--- src/rtl/ofdm_symbol_serializer.sv ---
// Captures a full parallel OFDM symbol, prepends a cyclic prefix and streams it out
// one complex sample per valid/ready beat, with a one-deep pending symbol buffer.
module ofdm_symbol_serializer #(
  parameter int WORD_SIZE = 16,
  parameter int N_POINTS  = 16,
  parameter int CP_LEN    = 4
) (
  input  logic                          i_clk,
  input  logic                          i_rst,
  input  logic                          i_sym_valid,
  input  logic [N_POINTS*WORD_SIZE-1:0] i_sym_re,
  input  logic [N_POINTS*WORD_SIZE-1:0] i_sym_im,
  input  logic                          i_ready,
  output logic                          o_valid,
  output logic [WORD_SIZE-1:0]          o_re,
  output logic [WORD_SIZE-1:0]          o_im,
  output logic                          o_sop,
  output logic                          o_eop,
  output logic                          o_busy,
  output logic                          o_overflow
);

  localparam int IDX_W = $clog2(N_POINTS) + 1;
  localparam int SYM_W = N_POINTS * WORD_SIZE;
  localparam logic [IDX_W-1:0] LAST_IDX  = IDX_W'(N_POINTS - 1);
  localparam logic [IDX_W-1:0] START_IDX = (CP_LEN > 0) ? IDX_W'(N_POINTS - CP_LEN) : '0;

  typedef enum logic [1:0] {
    ST_IDLE,
    ST_CP,
    ST_BODY
  } state_t;

  localparam state_t START_STATE = (CP_LEN > 0) ? ST_CP : ST_BODY;

  state_t               state_q, state_d;
  logic [IDX_W-1:0]     idx_q, idx_d;
  logic [SYM_W-1:0]     act_re_q, act_re_d;
  logic [SYM_W-1:0]     act_im_q, act_im_d;
  logic [SYM_W-1:0]     pend_re_q, pend_re_d;
  logic [SYM_W-1:0]     pend_im_q, pend_im_d;
  logic                 pend_full_q, pend_full_d;
  logic                 valid_q, valid_d;
  logic [WORD_SIZE-1:0] re_q, re_d;
  logic [WORD_SIZE-1:0] im_q, im_d;
  logic                 sop_q, sop_d;
  logic                 eop_q, eop_d;
  logic                 busy_q, busy_d;
  logic                 overflow_q, overflow_d;

  logic fire;
  logic take_input;
  logic take_pend;
  logic load;
  logic stash;
  logic drop;

  logic [WORD_SIZE-1:0] nxt_re_w [N_POINTS];
  logic [WORD_SIZE-1:0] nxt_im_w [N_POINTS];

  // A new symbol starts either from idle or on the eop transfer; pending has priority.
  assign fire       = valid_q && i_ready;
  assign take_pend  = fire && eop_q && pend_full_q;
  assign take_input = i_sym_valid &&
                      ((state_q == ST_IDLE) || (fire && eop_q && !pend_full_q));
  assign load       = take_input || take_pend;
  assign stash      = i_sym_valid && !take_input && (!pend_full_q || take_pend);
  assign drop       = i_sym_valid && !take_input && pend_full_q && !take_pend;

  always_comb begin
    state_d     = state_q;
    idx_d       = idx_q;
    act_re_d    = act_re_q;
    act_im_d    = act_im_q;
    pend_re_d   = pend_re_q;
    pend_im_d   = pend_im_q;
    pend_full_d = pend_full_q;
    valid_d     = valid_q;
    sop_d       = sop_q;
    eop_d       = eop_q;
    overflow_d  = overflow_q;

    if (load) begin
      act_re_d = take_pend ? pend_re_q : i_sym_re;
      act_im_d = take_pend ? pend_im_q : i_sym_im;
      state_d  = START_STATE;
      idx_d    = START_IDX;
      valid_d  = 1'b1;
      sop_d    = 1'b1;
      eop_d    = 1'b0;
    end else if (fire) begin
      if (eop_q) begin
        state_d = ST_IDLE;
        idx_d   = '0;
        valid_d = 1'b0;
        sop_d   = 1'b0;
        eop_d   = 1'b0;
      end else begin
        sop_d = 1'b0;
        if (state_q == ST_CP && idx_q == LAST_IDX) begin
          state_d = ST_BODY;
          idx_d   = '0;
        end else begin
          idx_d = idx_q + IDX_W'(1);
        end
        eop_d = (state_d == ST_BODY) && (idx_d == LAST_IDX);
      end
    end

    if (take_pend) begin
      pend_full_d = 1'b0;
    end
    if (stash) begin
      pend_re_d   = i_sym_re;
      pend_im_d   = i_sym_im;
      pend_full_d = 1'b1;
    end
    if (drop) begin
      overflow_d = 1'b1;
    end

    busy_d = (state_d != ST_IDLE) || pend_full_d;
  end

  // Word view of the buffer that will be active next cycle.
  generate
    for (genvar gi = 0; gi < N_POINTS; gi++) begin : g_unpack
      assign nxt_re_w[gi] = act_re_d[gi*WORD_SIZE +: WORD_SIZE];
      assign nxt_im_w[gi] = act_im_d[gi*WORD_SIZE +: WORD_SIZE];
    end
  endgenerate

  always_comb begin
    re_d = re_q;
    im_d = im_q;
    if (load || (fire && !eop_q)) begin
      re_d = nxt_re_w[idx_d[IDX_W-2:0]];
      im_d = nxt_im_w[idx_d[IDX_W-2:0]];
    end else if (fire) begin
      re_d = '0;
      im_d = '0;
    end
  end

  always_ff @(posedge i_clk) begin
    if (i_rst) begin
      state_q     <= ST_IDLE;
      idx_q       <= '0;
      act_re_q    <= '0;
      act_im_q    <= '0;
      pend_re_q   <= '0;
      pend_im_q   <= '0;
      pend_full_q <= 1'b0;
      valid_q     <= 1'b0;
      re_q        <= '0;
      im_q        <= '0;
      sop_q       <= 1'b0;
      eop_q       <= 1'b0;
      busy_q      <= 1'b0;
      overflow_q  <= 1'b0;
    end else begin
      state_q     <= state_d;
      idx_q       <= idx_d;
      act_re_q    <= act_re_d;
      act_im_q    <= act_im_d;
      pend_re_q   <= pend_re_d;
      pend_im_q   <= pend_im_d;
      pend_full_q <= pend_full_d;
      valid_q     <= valid_d;
      re_q        <= re_d;
      im_q        <= im_d;
      sop_q       <= sop_d;
      eop_q       <= eop_d;
      busy_q      <= busy_d;
      overflow_q  <= overflow_d;
    end
  end

  assign o_valid    = valid_q;
  assign o_re       = re_q;
  assign o_im       = im_q;
  assign o_sop      = sop_q;
  assign o_eop      = eop_q;
  assign o_busy     = busy_q;
  assign o_overflow = overflow_q;

endmodule

--- config.mk ---
export PLATFORM = ihp-sg13g2
export DESIGN_NAME = ofdm_symbol_serializer
export DESIGN_NICKNAME = d
export VERILOG_FILES = /design/src/rtl/ofdm_symbol_serializer.sv
export SDC_FILE = /design/constraint.sdc
export NUM_CORES = 2
export LEC_CHECK = 0
export BUFFER_PORTS_ARGS = -buffer_cell sg13g2_buf_4
export CAP_MARGIN = 20
export CELL_PAD_IN_SITES_DETAIL_PLACEMENT = 2
export CELL_PAD_IN_SITES_GLOBAL_PLACEMENT = 2
export CORE_ASPECT_RATIO = 0.6
export CORE_MARGIN = 20
export CORE_UTILIZATION = 40
export CTS_CLUSTER_SIZE = 8
export DETAILED_ROUTE_END_ITERATION = 10
export PLACE_DENSITY_LB_ADDON = 0.3
export SYNTH_ARGS = -nofsm -noshare
export SYNTH_HDL_FRONTEND = slang
export SYNTH_SLANG_ARGS = --single-unit
--- constraint.sdc ---
create_clock -name i_clk -period 1.7 [get_ports i_clk]
set_input_delay 0.17 -clock i_clk [delete_from_list [all_inputs] [get_ports i_clk]]
set_output_delay 0.17 -clock i_clk [all_outputs]
set_load 0.01 [all_outputs]
* Word-level counts from Yosys, hierarchy flattened *
Index checks and enable logic that the tools add are counted.
W data, S select, Z words.

operators by class
  add/subtract/negate cells = 1
  magnitude comparators = 1
  equal/unequal tests = 4
  mux-type cells = 35
  bitwise operators = 1
  reductions and logical operators = 28

operators by type and width
  kind                   number
  $mux W256              4
  $bmux W16 S4           2
  $mux W16               7
  $mux W5                5
  $mux W2                7
  $logic_and A1 B1 Y1    12
  $eq A5 B4 Y1 const B   2
  $mux W1                8
  $mux W4                2
  $reduce_bool A2 Y1     4
  $add A5 B1 Y5 const B  1
  $ge A5 B5 Y1 const B   1
  $logic_or A1 B1 Y1     5
  $not A4 Y5             1
  $logic_not A1 Y1       4
  $eq A2 B1 Y1 const B   1
  $eq A2 B2 Y1 const B   1
  $logic_not A2 Y1       1
  $reduce_and A2 Y1      1
  $reduce_or A2 Y1       1

storage, ports and cells
  bits in registers = 1069
  input port bits = 516
  output and inout bits = 37
  logic and storage cells = 85

* Longest topological paths before layout *
  depth after elaboration = 15
  depth in mapped cells = 14
  mapped depth without buffers = 8

* Worst setup path before layout *
OpenSTA, ideal clock, no wires.

  path kind = reg2reg
  start = reg valid_q (netlist: o_valid)
  end = reg re_q[10] (netlist: o_re[10])
  library setup time = 0.119 ns
  arrival = 1.446 ns
  required time = 1.581 ns
  slack = 0.135 ns
  stages on the path, launching flop included = 14
  buffers on the path = 6
  clock period less this slack = 1.565 ns
  path through = dfrbpq_1 > buf_8 > nand2_2 > or4_1 > buf_4 > and2_1 > buf_2 > buf_8 > buf_16 > buf_8 > mux2_1 > a22oi_1 > nand4_1 > a21o_1

on the way
  longest elaborated chain between the ends = 12
  elaborated cells on any way between the ends = 19
  those cells by class = mux (8); bitwise (1); reduce/logical (10)

ends and longest elaborated chain
  item                                          line    source
  start: declaration                            43      logic valid_q, valid_d;
  start signal: assignment                      169     valid_q <= valid_d;
  $logic_and A1 B1 Y1 *                         62      assign fire = valid_q && i_ready;
  $logic_and A1 B1 Y1                           63, 65
  $logic_and A1 B1 Y1                           65      ((state_q == ST_IDLE) || (fire && eop_q && !pend_full_q));
  $logic_or A1 B1 Y1                            65
  $logic_and A1 B1 Y1                           64      assign take_input = i_sym_valid &&
  $logic_or A1 B1 Y1                            66      assign load = take_input || take_pend;
  $mux W4                                       83      if (load) begin
  $not A4 Y5 (not written as such)              137     re_d = nxt_re_w[idx_d[IDX_W-2:0]];
  $bmux W16 S4                                  137
  $mux W16 (not written as such) (2 in series)  137
  $mux W16                                      136     if (load || (fire && !eop_q)) begin
  end signal: assignment                        170     re_q <= re_d;
  end: declaration                              44      logic [WORD_SIZE-1:0] re_q, re_d;

Every way passes the cells marked *; elsewhere a longest branch is shown, timed or not. The select of a mux whose other input is x is not followed.
A chain may end at the register's enable or synchronous reset.

* Worst setup path after layout *
  start = reg valid_q (netlist: o_valid)
  end = reg re_q[12] (netlist: o_re[12])

Same word-level chain as after synthesis.

==> flow_summary.ini <==
[yosys]
synth_cell_types = 37
mappedNetlistArea_mm2 = 0.1024
leading_area_contributor_after_synthesis = dfrbpq_1
synthCells = 6085
synthFlopType = dfrbpq_1
ys.warnings.count = 1
synthDominantCellAreaShare_pct = 51.15
synth.yosys.seq_area_share_pct = 51.15
synth-seq-cells = 1069
syn_avg_cell_area_um2 = 16.83
synth_top_cells_by_area = dfrbpq_1 51%, mux2_1 11%, nand2_1 8.4%

[route]
detail_route.vias_per_cell = 7.117
routed_wirelength_um = 523200
dr_total_vias = 65530
metal3RoutedLength_um = 233500
routedLengthmetal2_um = 242900
drc = 0
metal4RoutedLength_um = 41720
detailedRoute.firstIterationViolations = 6500
ant_nets = 0
dr.pass1.iters = 6
avgRoutedWirePerCell_um = 56.82

[clock_tree]
path_clk_slew_ps = 30
clock_tree_from_tritoncts = built
cts_sinks = 1069
worst_skew_pair.late_latency_ps = 460
cts_max_level = 5
clock_path_buffers = 4
clock-root-buffer = buf_16
cts_inserted_buffers = 183

[critical_path]
cpMaxStageDelayCell = dfrbpq_2
path_cells = nand2_2 > a22oi_1 > buf_1 > and2_2 > buf_8 > buf_16 > buf_4 > buf_2 > mux2_1 > o21ai_1 > a221oi_1 > buf_2 > a22oi_1 > nand3_1
timing.critical_path.slowest_cell_delay_ps = 230
path_max_fanout = 6
worstPathBufferInverterCount = 6
crit_required_ps = 1980
timing.critical_path.max_delay_family = buffers and inverters
worst-endpoint-arrival_ps = 2660
critical_path.startpoint_type = register
timing.critical_path.to_type = register
timing.setup.critical_path_class = reg2reg

[job]
maxCapViolCount = 0

[die]
initial_standard_cell_utilization_of_the_core_pct = 40.68
tap_cells = 0
floorplan.die_area_mm2 = 0.2994
num_rows = 102
core_area_mm2 = 0.2517
dieHeight_um = 431.9
die_width_um = 693.2
ioPinCount = 553

[global_routing]
grt_usage_pct = 19.12
grt-ovfl-total = 0
antenna_found_initial = 72
grt_pass1_vias = 63330
grt_pass1_wl_um = 629900
grt_max_degree = 17

[place]
hpwl_dp_um = 308800
portBuffers = 552
gp_weighted_congestion = 0.5426

[finish]
area.growth.synth_to_final_pct = 44.56
final_core_util_pct = 58.81
final_nets = 9708
post_route_cells_drive_above_1_share_pct = 19.65

[outcome]
run_status = finished, violations left
violations = fanout limit, setup timing

[sta]
timing.max_slew.rel_slack_pct = 79.07
timing.final.crit_period_ps = 2381
timing.fmax_mhz = 420.0
pins_over_their_slew_limit = 0
postLayoutSetupSlackWorst_ps = -681.1
grt_setup_unrepaired = true
setup_total_negative_slack_ps = -24700
finalHoldViolations = 0
layout_worst_path_cycle_share_pct = 140.1
worstMarginPinSlew_ps = 524.8
finClkSkew_ps = 33.79
setup_viol_count_final = 227
fanout_violations = 1

[power_and_ir_drop]
static-leakage-power_nw = 7611
vdd_drop_max_uv = 14210
power.density_mw_per_mm2 = 502.2

[min_path]
worst_hold_path_type = in2reg
==> synthesized netlist by cell type, types with 3 or more instances <==
master	n
buf_2	184
a21o_1	21
nor4_1	7
buf_1	149
nand2b_1	25
a21oi_2	3
nor2_2	5
nor3_1	514
a221oi_1	46
or3_1	14
mux4_1	22
nand3_1	82
nand2_2	7
buf_8	72
mux2_1	617
nor2b_1	37
or4_1	4
o21ai_1	131
nand2_1	1191
nor2_1	1014
or2_1	4
dfrbpq_1	1069
inv_1	36
a21oi_1	584
and2_1	21
buf_4	141
a22oi_1	37
nor4_2	3
buf_16	5
nand3b_1	15
nand4_1	14
and3_1	4
==> per-layer routing <==
layer / part of all wire [%] / GRT usage (%)
Metal2: 46 / 44.43
Metal3: 45 / 32.01
Metal4: 8.0 / 0.9619
Metal5: 0.98 / 0.3316
==> worst min-delay path, delay by kind of cell <==
kind,cells,cell delay [ps]
buffers and inverters,3,330
AO/OA/AOI/OAI,1,60
==> timing repair <==
| item | in CTS | in global routing |
|---|---|---|
| endpoints found under the hold margin | 893 | 0 |
| hold buffers | 512 | 0 |
| endpoints found under the setup margin | 358 | 859 |
| setup buffers | 85 | 58 |
| gates resized for setup | 269 | 601 |
| pin swaps | 103 | 115 |
==> cell usage in the layout, fill, tap and decap left out, types with 15 or more instances in the layout <==
cell type / count
mux2_2: 23
and2_1: 17
tiehi: 1069
nor3_1: 371
nor2_1: 916
nor3_2: 145
dlygate4sd3_1: 512
a21o_1: 18
dfrbpq_1: 1062
nand3b_1: 15
a21oi_1: 568
nand2_1: 1175
inv_1: 35
o21ai_1: 131
nand2_2: 23
buf_16: 260
nand3_1: 82
mux4_1: 22
a22oi_1: 37
buf_2: 252
buf_8: 232
buf_1: 619
buf_4: 720
nor2_2: 103
nand2b_1: 25
mux2_1: 594
a221oi_1: 46
nor2b_1: 34
a21oi_2: 19
==> sequential cells by signal (all words and copies together), names as in the netlist <==
name and count:
state_q 2, act_im_q 256, pend_full_q 1, pend_im_q 256, idx_q 5, o_im 16
act_re_q 256, o_sop 1, o_busy 1, o_re 16, o_valid 1, o_eop 1
pend_re_q 256, o_overflow 1
==> cells by family after synthesis <==
logic type,Yosys count,synth area share (%)
flip-flops,1069,51.15
multiplexers,639,11.75
XOR/XNOR,1,0.01418
AO/OA/AOI/OAI,822,7.683
other,1,0.007089
AND/OR/NAND/NOR,2966,22.64
buffers and inverters,587,6.757
==> final cells by class <==
cell class | instances | area (µm²)
Fill cell | 14390 | 103700
Sequential cell | 1069 | 52380
Multi-Input combinational cell | 4428 | 44760
Timing Repair Buffer | 2405 | 34260
Clock buffer | 190 | 8597
Tie cell | 1069 | 7758
Inverter | 36 | 197.8
Antenna cell | 11 | 59.88
==> metrics by stage <==
| stage | hold WS (ps) | std cells | setup WS (ps) | cell area (µm²) | power, mW |
|---|---|---|---|---|---|
| 2_1_floorplan | 275.8 | 7153 | 135.4 | 110100 | 40.47 |
| 3_3_place_gp | 281.4 | 8369 | -526.9 | 124500 | 44.36 |
| 3_5_place_dp | 288.9 | 8371 | -639.4 | 124500 | 44.67 |
| 4_1_cts | 35.15 | 9148 | -262.4 | 144000 | 70.71 |
| 5_1_grt | 57.94 | 9204 | -687.2 | 148000 | 75.07 |
| 6_report | 168.2 | 9208 | -681.1 | 148000 | 74.33 |
==> worst paths after layout <==
check                     start       endpoint  slack [ps]  depth (start not counted)
setup / recovery        o_valid       o_re[12]        -680                         14
hold / removal            i_rst        o_valid         170                          4
setup reg to reg        o_valid       o_re[12]        -680                         14
hold reg to reg   pend_im_q[74]  pend_im_q[74]         300                          2
==> power by group <==
| group | internal (mW) | total [mW] | switching (mW) |
|---|---|---|---|
| Combinational | 4.85 | 11.2 | 6.40 |
| Sequential | 35.8 | 36.7 | 0.915 |
| Clock | 16.3 | 26.3 | 10.1 |
Power figures use the tool's default switching activity.
